### src/rtl/shift_sched.sv
// rtl/shift_sched.sv - round-robin scheduler sharing one 32-bit shifter between two requesters
// ROL is built from a left pass and a complementary right pass whose results are ORed.
module shift_sched (
    input  logic        clk,
    input  logic        rst_n,
    input  logic        req0_valid,
    output logic        req0_ready,
    input  logic [31:0] req0_data,
    input  logic [4:0]  req0_n,
    input  logic [1:0]  req0_op,
    input  logic        req1_valid,
    output logic        req1_ready,
    input  logic [31:0] req1_data,
    input  logic [4:0]  req1_n,
    input  logic [1:0]  req1_op,
    output logic [31:0] sh_in,
    output logic [4:0]  sh_n,
    output logic        sh_dir,
    output logic        sh_arith,
    input  logic [31:0] sh_out,
    output logic        resp_valid,
    input  logic        resp_ready,
    output logic [31:0] resp_data,
    output logic        resp_src,
    output logic        busy
);
    localparam logic [1:0] OP_ROL = 2'b10;
    localparam logic [1:0] OP_SRA = 2'b11;

    typedef enum logic [1:0] {IDLE, PASS1, PASS2, RESP} state_t;

    state_t      state;
    state_t      state_nx;
    logic        last_grant;
    logic        grant;
    logic        accept;
    logic        src_r;
    logic [31:0] data_r;
    logic [31:0] acc;
    logic [4:0]  n_r;
    logic [1:0]  op_r;

    // With both or neither port valid, the port not served last gets the grant.
    always_comb begin
        grant = ~last_grant;
        if (req0_valid && !req1_valid)
            grant = 1'b0;
        else if (req1_valid && !req0_valid)
            grant = 1'b1;
    end

    assign req0_ready = (state == IDLE) && !grant;
    assign req1_ready = (state == IDLE) && grant;
    assign accept     = (req0_valid && req0_ready) || (req1_valid && req1_ready);

    always_ff @(posedge clk or negedge rst_n) begin
        if (!rst_n)
            state <= IDLE;
        else
            state <= state_nx;
    end

    always_comb begin
        state_nx = state;
        case (state)
            IDLE:    if (accept) state_nx = PASS1;
            PASS1:   state_nx = (op_r == OP_ROL && n_r != 5'd0) ? PASS2 : RESP;
            PASS2:   state_nx = RESP;
            RESP:    if (resp_ready) state_nx = IDLE;
            default: state_nx = IDLE;
        endcase
    end

    always_comb begin
        sh_in      = 32'd0;
        sh_n       = 5'd0;
        sh_dir     = 1'b0;
        sh_arith   = 1'b0;
        resp_valid = 1'b0;
        resp_data  = 32'd0;
        resp_src   = 1'b0;
        busy       = (state != IDLE);
        case (state)
            PASS1: begin
                sh_in    = data_r;
                sh_n     = n_r;
                sh_dir   = op_r[0];
                sh_arith = (op_r == OP_SRA);
            end
            PASS2: begin
                // 32-n modulo 32: the right-shift half of the rotate
                sh_in  = data_r;
                sh_n   = 5'd0 - n_r;
                sh_dir = 1'b1;
            end
            RESP: begin
                resp_valid = 1'b1;
                resp_data  = acc;
                resp_src   = src_r;
            end
            default: ;
        endcase
    end

    always_ff @(posedge clk or negedge rst_n) begin
        if (!rst_n) begin
            last_grant <= 1'b1;
            src_r      <= 1'b0;
            data_r     <= 32'd0;
            n_r        <= 5'd0;
            op_r       <= 2'b00;
            acc        <= 32'd0;
        end else begin
            if (accept) begin
                last_grant <= grant;
                src_r      <= grant;
                data_r     <= grant ? req1_data : req0_data;
                n_r        <= grant ? req1_n : req0_n;
                op_r       <= grant ? req1_op : req0_op;
            end
            if (state == PASS1)
                acc <= sh_out;
            else if (state == PASS2)
                acc <= acc | sh_out;
        end
    end
endmodule

### config.mk
export PLATFORM = ihp-sg13g2
export DESIGN_NAME = shift_sched
export DESIGN_NICKNAME = d
export VERILOG_FILES = /design/src/rtl/shift_sched.sv
export SDC_FILE = /design/constraint.sdc
export NUM_CORES = 1
export LEC_CHECK = 0
export BUFFER_PORTS_ARGS = -buffer_cell sg13g2_buf_2
export CAP_MARGIN = 10
export CORE_MARGIN = 24
export CORE_UTILIZATION = 39
export DETAILED_ROUTE_END_ITERATION = 10
export PLACE_DENSITY = 0.72
export SYNTH_ARGS = -nofsm -noshare
export SYNTH_HDL_FRONTEND = slang
export SYNTH_SLANG_ARGS = --single-unit
### constraint.sdc
create_clock -name clk -period 0.9 [get_ports clk]
set_clock_uncertainty 0.15 [all_clocks]
set_input_delay 0.045 -clock clk [delete_from_list [all_inputs] [get_ports clk]]
set_output_delay 0.045 -clock clk [all_outputs]
set_load 0.1 [all_outputs]
==> flow_summary.yaml, run 1 <==
cells_and_area:
  final_cells: 974
  area_growth_pct: 139
  n_fill_cell: 187
  drive_above_1_share_pct: 44.3
  diodes: 0
  fin_nets: 1076
route:
  vias_per_cell: 7.56
  post_drt_wl_per_cell_um: 47.7
  first_pass_iters: 5
  drc: 0
  wirelength_um: 46400
  antenna_left: 0
  vias: 7360
  drtIter0Drc: 1146
run_status:
  failed_checks: "max-fanout violations, negative setup slack"
  status: "complete, but fails checks"
cts:
  cts_buffers: 17
  path_clk_slew_ns: 0.03
  clock_sinks: 75
  clockRootBuffer: "buf_8"
  clkLatencyLatePin_ns: 0.30
  clock_path_buffers: 2
  htree_levels: 4
  cts_tree: "built"
floorplanning:
  ioPinCount: 191
  rows: 36
  tapCellCount: 0
  start_util_pct: 40.6
  core_area_mm2: 0.0192
  die-area_mm2: 0.0359
  die_y_um: 189
  die_w_um: 189
grt:
  antenna_found_initial: 0
  grt_pass1_wl_um: 56300
  grt_overflow: 0
  grt_start_max_net_pins: 17
  grt_pass1_vias: 6513
  track_usage_pct: 14.3
logic_synthesis:
  syn_inst: 498
  ys_seq_area_share_pct: 47.1
  syn_area_mm2: 0.00781
  synth.distinct_cells: 27
  synth-seq-cells: 75
  syn_nets: 613
  ys_warn_count: 1
  syn_area_per_cell_um2: 15.7
timing:
  period_share_pct: 164
  worstMarginPinSlew_ns: 0.251
  setup_violations: 151
  drv_fanout: 1
  max_slew_margin_pct: 90.0
  finalCriticalPeriod_ns: 1.48
  setup_ws_ns: -0.579
  grt_setup_unrepaired: "yes"
  fmax_ghz: 0.676
  drv_slew: 0
  setup_tns_ns: -61.20
  hold_viol_final: 0
setup_path:
  worstSetupStartpointType: "register"
  r2r_setup_slack_ns: -0.50
  worstPathRequired_ns: 0.70
  worst-path-max-fanout: 5
  r2r_start: "state[0]"
  end_kind: "primary output"
  crit_type: "register to primary output"
  cp-startpoint: "n_r[0]"
  cp.arrival_ns: 1.28
placed_design:
  io_buffers: 190
  placedCellCount: 781
  gp_congestion: 0.597
  dp_hpwl_um: 21900
power:
  ir_drop_v: 0.0287
  p_leak_nw: 416
  power_density_mw_per_mm2: 2030
flow_run:
  drv_cap: 0
min_path:
  hp-start: "req0_valid"
  min_path_type: "primary input to register"
## worst max-delay path: stages (launching register included)
cell and delay, ns:
dfrbpq_2 0.22, nor4_2 0.21, xor2_1 0.14, o21ai_1 0.25
buf_16 0.16
## layout make-up
class                   count  area (um2)  area share, %
flip-flops and latches     75        3690           19.7
clock inverters             5        27.2          0.146
multi-input cells         358        3660           19.6
repair buffers            504       10400           55.9
clock buffers              27         822           4.40
inverters                   5        41.7          0.223
## routing by layer
layer   track usage (%)  vias to the layer above  wire length, um
Metal5                0                        -              159
Metal1                -                     2859                -
Metal4             2.01                       36             7590
Metal3             18.3                      836            16900
Metal2             39.5                     3629            21800
## state kept, by name, indices dropped and copies added, names as in the netlist
signal and flops:
state 2, src_r 1, last_grant 1, acc 32, n_r 5, op_r 2, data_r 32
## synthesized netlist by cell type (all sizes together)
cell type | n | share of area [%]
a21o | 1 | 0.16
a21oi | 34 | 4.0
a221oi | 1 | 0.19
a22oi | 32 | 4.4
and2 | 69 | 8.0
and3 | 1 | 0.16
buf | 60 | 7.9
dfrbpq | 75 | 47
inv | 5 | 0.37
nand2 | 7 | 0.65
nand2b | 7 | 0.95
nand3 | 39 | 4.5
nand4 | 78 | 11
nor2 | 5 | 0.56
nor2b | 2 | 0.23
nor3 | 1 | 0.12
nor4 | 2 | 0.42
o21ai | 76 | 8.8
xnor2 | 1 | 0.19
xor2 | 2 | 0.37
## final timing paths
check                           cells after the start    endpoint
max in group asynchronous                           4     acc[16]
worst max-delay path                                4     sh_n[4]
min in group asynchronous                           3  data_r[16]
worst max register to register                     10  data_r[16]
worst min-delay path                                5  data_r[14]
worst min register to register                      2     acc[26]
## cell usage in the layout (no fill, tap or decap), drive strengths merged, types with 10 or more instances in the layout
cell type / synthesis / layout
dfrbpq: 75 / 75
inv: 5 / 10
o21ai: 76 / 76
buf: 60 / 410
a21oi: 34 / 34
nand4: 78 / 78
dlygate4sd3: 0 / 121
and2: 69 / 69
a22oi: 32 / 32
nand3: 39 / 39
## cells by family (layout without fill, tap and decap cells)
kind of cell | after synthesis | after routing | synth area share [%]
and+or+nand+nor | 211 | 211 | 26.5
AOI/OAI and AO/OA | 144 | 144 | 17.6
DFF | 75 | 75 | 47.1
buffers and inverters | 65 | 541 | 8.25
xor gates and xnor gates | 3 | 3 | 0.558
## stage by stage
| stage | area (um2) | setup slack, ns | util (%) | total power (W) | hold WS (ns) |
|---|---|---|---|---|---|
| floorplan | 8480 | -0.555 | - | 0.0183 | -0.00799 |
| finish | 18700 | -0.579 | 97.3 | 0.0378 | 0.0959 |
| detailed placement | 13700 | -0.266 | 71.4 | 0.0280 | 0.0906 |
| global route | 18700 | -0.640 | 97.3 | 0.0386 | 0.0834 |
| global placement | 13700 | -0.147 | 71.4 | 0.0274 | 0.0877 |
| CTS | 17900 | -0.446 | 93.2 | 0.0345 | 0.0228 |
## power by group
group          total (W)  internal (W)  switching [W]
Combinational     0.0259        0.0132         0.0127
Sequential       0.00778       0.00674        0.00104
Clock            0.00416       0.00280        0.00136
Total             0.0378        0.0228         0.0151
## timing repair
| action | CTS | global route |
|---|---|---|
| pin swaps | 78 | 56 |
| setup buffers | 26 | 23 |
| gates resized for setup | 94 | 68 |
| hold endpoints to repair | 77 | 0 |
| hold buffers | 121 | 0 |
| setup endpoints to repair | 151 | 159 |
Power figures use the tool's default switching activity.
==> run 2: changes to the inputs <==
Settings changed: GPL_TIMING_DRIVEN set to 0.
==> run 2 against run 1 <==
Net effect: routed wire length fell by 4.4%; maximum frequency fell by 2.9%; the flow still finishes with violations (max-fanout violations, negative setup slack); sequential power fell by 2%; design area fell by 3.9%; global-route usage shrank 0.80 points; largest cell class unchanged; register-to-register slack worse by 0.12 ns; final cell count shrank 0.92%; total power fell by 3.6%; die area unchanged; critical endpoint is now data_r[17]; via count decreased by 2.0%; combinational power down 5%; clock power hardly changed.
==> flow_summary.yaml, run 2 (same netlist as run 1, synthesis figures left out) <==
floorplanning:
  ioPinCount: 191
  die_y_um: 189
  rows: 36
  die_w_um: 189
  core_area_mm2: 0.0192
  tapCellCount: 0
  start_util_pct: 40.6
  die-area_mm2: 0.0359
timing:
  hold_viol_final: 0
  setup_violations: 151
  worstMarginPinSlew_ns: 0.280
  drv_slew: 0
  period_share_pct: 169
  fmax_ghz: 0.657
  finalCriticalPeriod_ns: 1.52
  drv_fanout: 1
  setup_ws_ns: -0.622
  grt_setup_unrepaired: "yes"
  max_slew_margin_pct: 88.8
route:
  post_drt_wl_per_cell_um: 46.0
  vias: 7212
  dr_wl_metal4_um: 6550
  vias_per_cell: 7.47
  wl_metal2_um: 21100
  drc: 0
  wirelength_um: 44400
  routed-wl-metal3_um: 16600
  antenna_left: 0
  first_pass_iters: 5
  drtIter0Drc: 830
grt:
  grt_overflow: 0
  grt_pass1_vias: 6412
  grt_pass1_wl_um: 53500
  track_usage_pct: 13.5
  antenna_found_initial: 0
  grt_start_max_net_pins: 17
cells_and_area:
  final_cells: 965
  final_common_cell: "buf_2"
  area_growth_pct: 130
  n_fill_cell: 339
  multiInputGateArea_mm2: 0.00369
  fin_area_mm2: 0.0179
  diodes: 0
  fin_nets: 1067
  register_area_mm2: 0.00368
  final_cell_mix: "buf_2, dlygate4sd3_1, buf_16"
  drive_above_1_share_pct: 42.3
  top_regs: "acc x32, data_r x32, n_r x5"
setup_path:
  crit_path_top_delay_cell: "nand4_1"
  max_stage_delay_ns: 0.23
  cp.arrival_ns: 1.54
  worstPathRequired_ns: 0.91
  crit_buf_inv: 7
  cpMostUsedCell: "buf_8"
  end_kind: "register"
  crit_type: "register to register"
  path_cells: "buf_2, nor2_2, buf_8, buf_8, buf_8, buf_16, buf_16, buf_1, nand4_1, nand3_1"
  crit_family: "buffers and inverters"
  worstSetupStartpointType: "register"
  worst-path-max-fanout: 4
cts:
  htree_levels: 4
  clkLatencyLatePin_ns: 0.30
  cts_tree: "built"
  clockRootBuffer: "buf_8"
  clock_path_buffers: 2
  cts_buffers: 17
  clock_sinks: 75
  path_clk_slew_ns: 0.03
placed_design:
  placed_area_mm2: 0.0107
  io_buffers: 188
  placedCellCount: 752
  gp_congestion: 0.590
  dp_hpwl_um: 20600
flow_run:
  drv_cap: 0
power:
  ir_drop_v: 0.0265
  p_leak_nw: 417
  clkPwrFrac_pct: 11.4
  power_w: 0.0365
  switchingPower_w: 0.0146
  comb_power_share_pct: 67.6
  power_density_mw_per_mm2: 2030
  p_seq_share_pct: 20.9
  intPower_w: 0.0219
  switching_share_pct: 40.1
run_status:
  status: "complete, but fails checks"
  failed_checks: "max-fanout violations, negative setup slack"
min_path:
  min_path_type: "primary input to register"
[run 2: cell count changes in the layout (fill, tap and decap cells not counted), sizes merged]
cell / change
buf: -7
dlygate4sd3: -2
[run 2: per-stage QoR]
| stage | setup WS [ns] | util [%] | hold slack (ns) | setup TNS [ns] |
|---|---|---|---|---|
| floorplan | -0.555 | - | -0.00799 | -10.99 |
| global placement | -0.527 | 53.0 | 0.0854 | -62.03 |
| detailed placement | -0.883 | 55.5 | 0.0892 | -70.81 |
| CTS | -0.514 | 87.9 | 0.00330 | -56.06 |
| global route | -0.661 | 93.5 | 0.0526 | -74.16 |
| finish | -0.622 | 93.5 | 0.0468 | -66.35 |
[run 2: what timing repair did]
action,CTS,global route
pin swaps,86,54
cloned,0,0
hold buffers,119,0
setup buffers,34,43
resized for setup,350,95
setup endpoints to repair,151,151
endpoints found under the hold margin,74,0
[run 2: area by class of cell]
type | count | share of cell area (%)
Buffer | 56 | 7.32
Timing Repair Buffer | 439 | 46.7
Multi-Input combinational cell | 358 | 20.6
Inverter | 5 | 0.232
Clock inverter | 5 | 0.152
Sequential cell | 75 | 20.5
Clock buffer | 27 | 4.58
[run 2: worst paths after layout]
check / slack (ns) / depth (start not counted) / startpoint / to
max: -0.62 / 10 / state[0] / data_r[17]
min: 0.05 / 5 / req1_valid / data_r[29]
max reg2reg: -0.62 / 10 / state[0] / data_r[17]
min reg2reg: 0.18 / 2 / acc[23] / acc[23]
max in group asynchronous: 0.22 / 3 / rst_n / data_r[22]
min in group asynchronous: 0.08 / 2 / rst_n / op_r[0]
[run 2: worst min-delay path: cells and delay by family]
kind | cells | cell delay, ns
AND/OR/NAND/NOR | 2 | 0.12
buffers and inverters | 3 | 0.28
[run 2: per-layer routing]
metal / part of all wire, % / track usage, %
Metal4: 15 / 2.50
Metal2: 48 / 35.7
Metal3: 37 / 18.0
Metal5: 0.25 / 0
[run 2: power by group through the flow]
stage	clock (W)	combinational, W	sequential (W)
global route	0.00429	0.0253	0.00772
CTS	0.00406	0.0215	0.00737
global placement	0	0.0135	0.00733
detailed placement	0	0.0141	0.00740
finish	0.00416	0.0247	0.00764
floorplan	0	0.0111	0.00720
==> run 3: changes to the inputs <==
Settings changed: CORE_UTILIZATION 39 to 35, PLACE_DENSITY 0.72 to 0.66.
==> run 3 against run 2 <==
Net effect: via count decreased by 15%; the flow finishes with violations (negative hold slack, max-fanout violations, negative setup slack); non-clock buffer count decreased by 19; design area decreased by 4.4%; register-to-register slack improved by 0.18 ns; critical path depth decreased by 2; utilization decreased by 13 points; first-iteration DRC count decreased by 36%; clock power decreased by 3%; combinational power decreased by 8.9%; final cell count decreased by 2.0%; total power decreased by 6.8%.
==> flow_summary.yaml, run 3 (same netlist as run 1, synthesis figures left out) <==
route:
  antenna_left: 0
  vias: 6159
  first_pass_iters: 5
  drc: 0
  drtIter0Drc: 531
  post_drt_wl_per_cell_um: 35.9
  wirelength_um: 34000
  vias_per_cell: 6.51
timing:
  drv_slew: 0
  setup_violations: 151
  hold_viol_final: 2
  worstMarginPinSlew_ns: 0.253
  setup_ws_ns: -0.499
  holdWs_ns: -0.00495
  drv_fanout: 1
  grt_setup_unrepaired: "yes"
  fmax_ghz: 0.715
  finalCriticalPeriod_ns: 1.40
  period_share_pct: 155
  max_slew_margin_pct: 89.9
cells_and_area:
  top_regs: "acc x32, data_r x32, n_r x5"
  fin_area_mm2: 0.0172
  area_growth_pct: 120
  fin_nets: 1048
  final_common_cell: "buf_2"
  final_cells: 946
  diodes: 0
  drive_above_1_share_pct: 42.0
  finish.utilization_pct: 80.0
  final_cell_mix: "buf_2, dlygate4sd3_1, buf_8"
setup_path:
  worst-path-max-fanout: 8
  cpMostUsedCell: "buf_8"
  r2r_cells: 10
  crit_type: "register to primary output"
  crit_path_top_delay_cell: "dfrbpq_1"
  max_stage_delay_ns: 0.18
  worstPathRequired_ns: 0.70
  reg2reg_to: "data_r[7]"
  cp.arrival_ns: 1.20
  path_cells: "buf_8, nor2b_2, nand2b_1, buf_8, buf_8, buf_16, and2_2, buf_16"
  r2r_start: "state[0]"
  worstSetupStartpointType: "register"
  r2r_setup_slack_ns: -0.44
  end_kind: "primary output"
cts:
  clock_sinks: 75
  clockRootBuffer: "buf_8"
  htree_levels: 4
  clock_path_buffers: 2
  clkLatencyLatePin_ns: 0.29
  path_clk_slew_ns: 0.03
  cts_buffers: 17
  cts_tree: "built"
grt:
  grt_pass1_vias: 6059
  antenna_found_initial: 0
  grt_pass1_wl_um: 48900
  track_usage_pct: 11.3
  grt_start_max_net_pins: 17
  grt_overflow: 0
floorplanning:
  die-area_mm2: 0.0389
  die_w_um: 197
  core_area_mm2: 0.0214
  start_util_pct: 36.4
  rows: 38
  die_y_um: 197
  tapCellCount: 0
  ioPinCount: 191
placed_design:
  io_buffers: 188
  placed_area_mm2: 0.0107
  place_ws_ns: -0.902
  placedCellCount: 752
  dp_hpwl_um: 21200
  gp_congestion: 0.583
power:
  p_leak_nw: 559
  switchingPower_w: 0.0132
  p_seq_share_pct: 21.9
  comb_power_share_pct: 66.3
  clkPwrFrac_pct: 11.8
  power_density_mw_per_mm2: 1980
  intPower_w: 0.0208
  ir_drop_v: 0.0278
  power_w: 0.0340
  switching_share_pct: 38.9
min_path:
  min_path_type: "primary input to async pin"
run_status:
  failed_checks: "negative hold slack, max-fanout violations, negative setup slack"
  status: "complete, but fails checks"
flow_run:
  drv_cap: 0
==> run 3: cell count changes in the layout (fill, tap and decap cells not counted), sizes merged <==
| cell | change |
|---|---|
| buf | -19 |
==> run 3: worst max-delay path: cells and delay by family (launching register included) <==
| kind | cells | cell delay, ns |
|---|---|---|
| AND/OR/NAND/NOR | 3 | 0.29 |
| flip-flops | 1 | 0.18 |
| buffers and inverters | 5 | 0.43 |
==> run 3: how the worst max path moves through the flow <==
stage          depth (start not counted)     start  slack, ns          to
2_1_floorplan                          4    n_r[0]      -0.55     sh_n[4]
3_3_place_gp                           1     rst_n      -0.54     acc[27]
3_5_place_dp                           8  state[1]      -0.90  req0_ready
4_1_cts                                8  state[1]      -0.51    sh_in[3]
5_1_grt                                8  state[1]      -0.56    sh_in[3]
6_report                               8  state[1]      -0.50   sh_in[13]
==> run 3: area by class of cell <==
class	count	area, um2
inverter	5	34.5
multi-input combinational	358	3660
sequential	75	3680
buffer	57	1260
fill	687	4290
clock buffer	27	822
timing repair buffer	419	7690
clock inverter	5	27.2
==> run 3: power by group through the flow <==
stage	logic (W)	registers, W	clock network (W)
after floorplan	0.0111	0.00720	0
after global placement	0.0136	0.00732	0
after detailed placement	0.0141	0.00740	0
after CTS	0.0211	0.00737	0.00407
after global routing	0.0233	0.00753	0.00420
final	0.0225	0.00744	0.00402
==> run 3: stage by stage <==
step           TNS (ns)  hold slack, ns
3_5_place_dp     -79.05          0.0914
3_3_place_gp     -62.64          0.0881
4_1_cts          -57.03         0.00151
6_report         -58.52        -0.00495
5_1_grt          -66.73          0.0124
2_1_floorplan    -10.99        -0.00799
==> run 3: metal layers <==
layer	vias to the layer above	part of all wire, %	wire (um)	GRT usage [%]
Metal5	-	0.24	81	0
Metal3	371	39	13400	15.8
Metal2	2968	53	18100	30.2
Metal4	12	7.1	2420	0.977
Metal1	2808	-	-	-
==> run 3: what timing repair did <==
action | CTS | global route
hold buffers | 119 | 0
hold endpoints to repair | 74 | 0
resized for setup | 330 | 63
setup buffers | 29 | 25
endpoints found under the setup margin | 151 | 159
pin swaps | 72 | 36
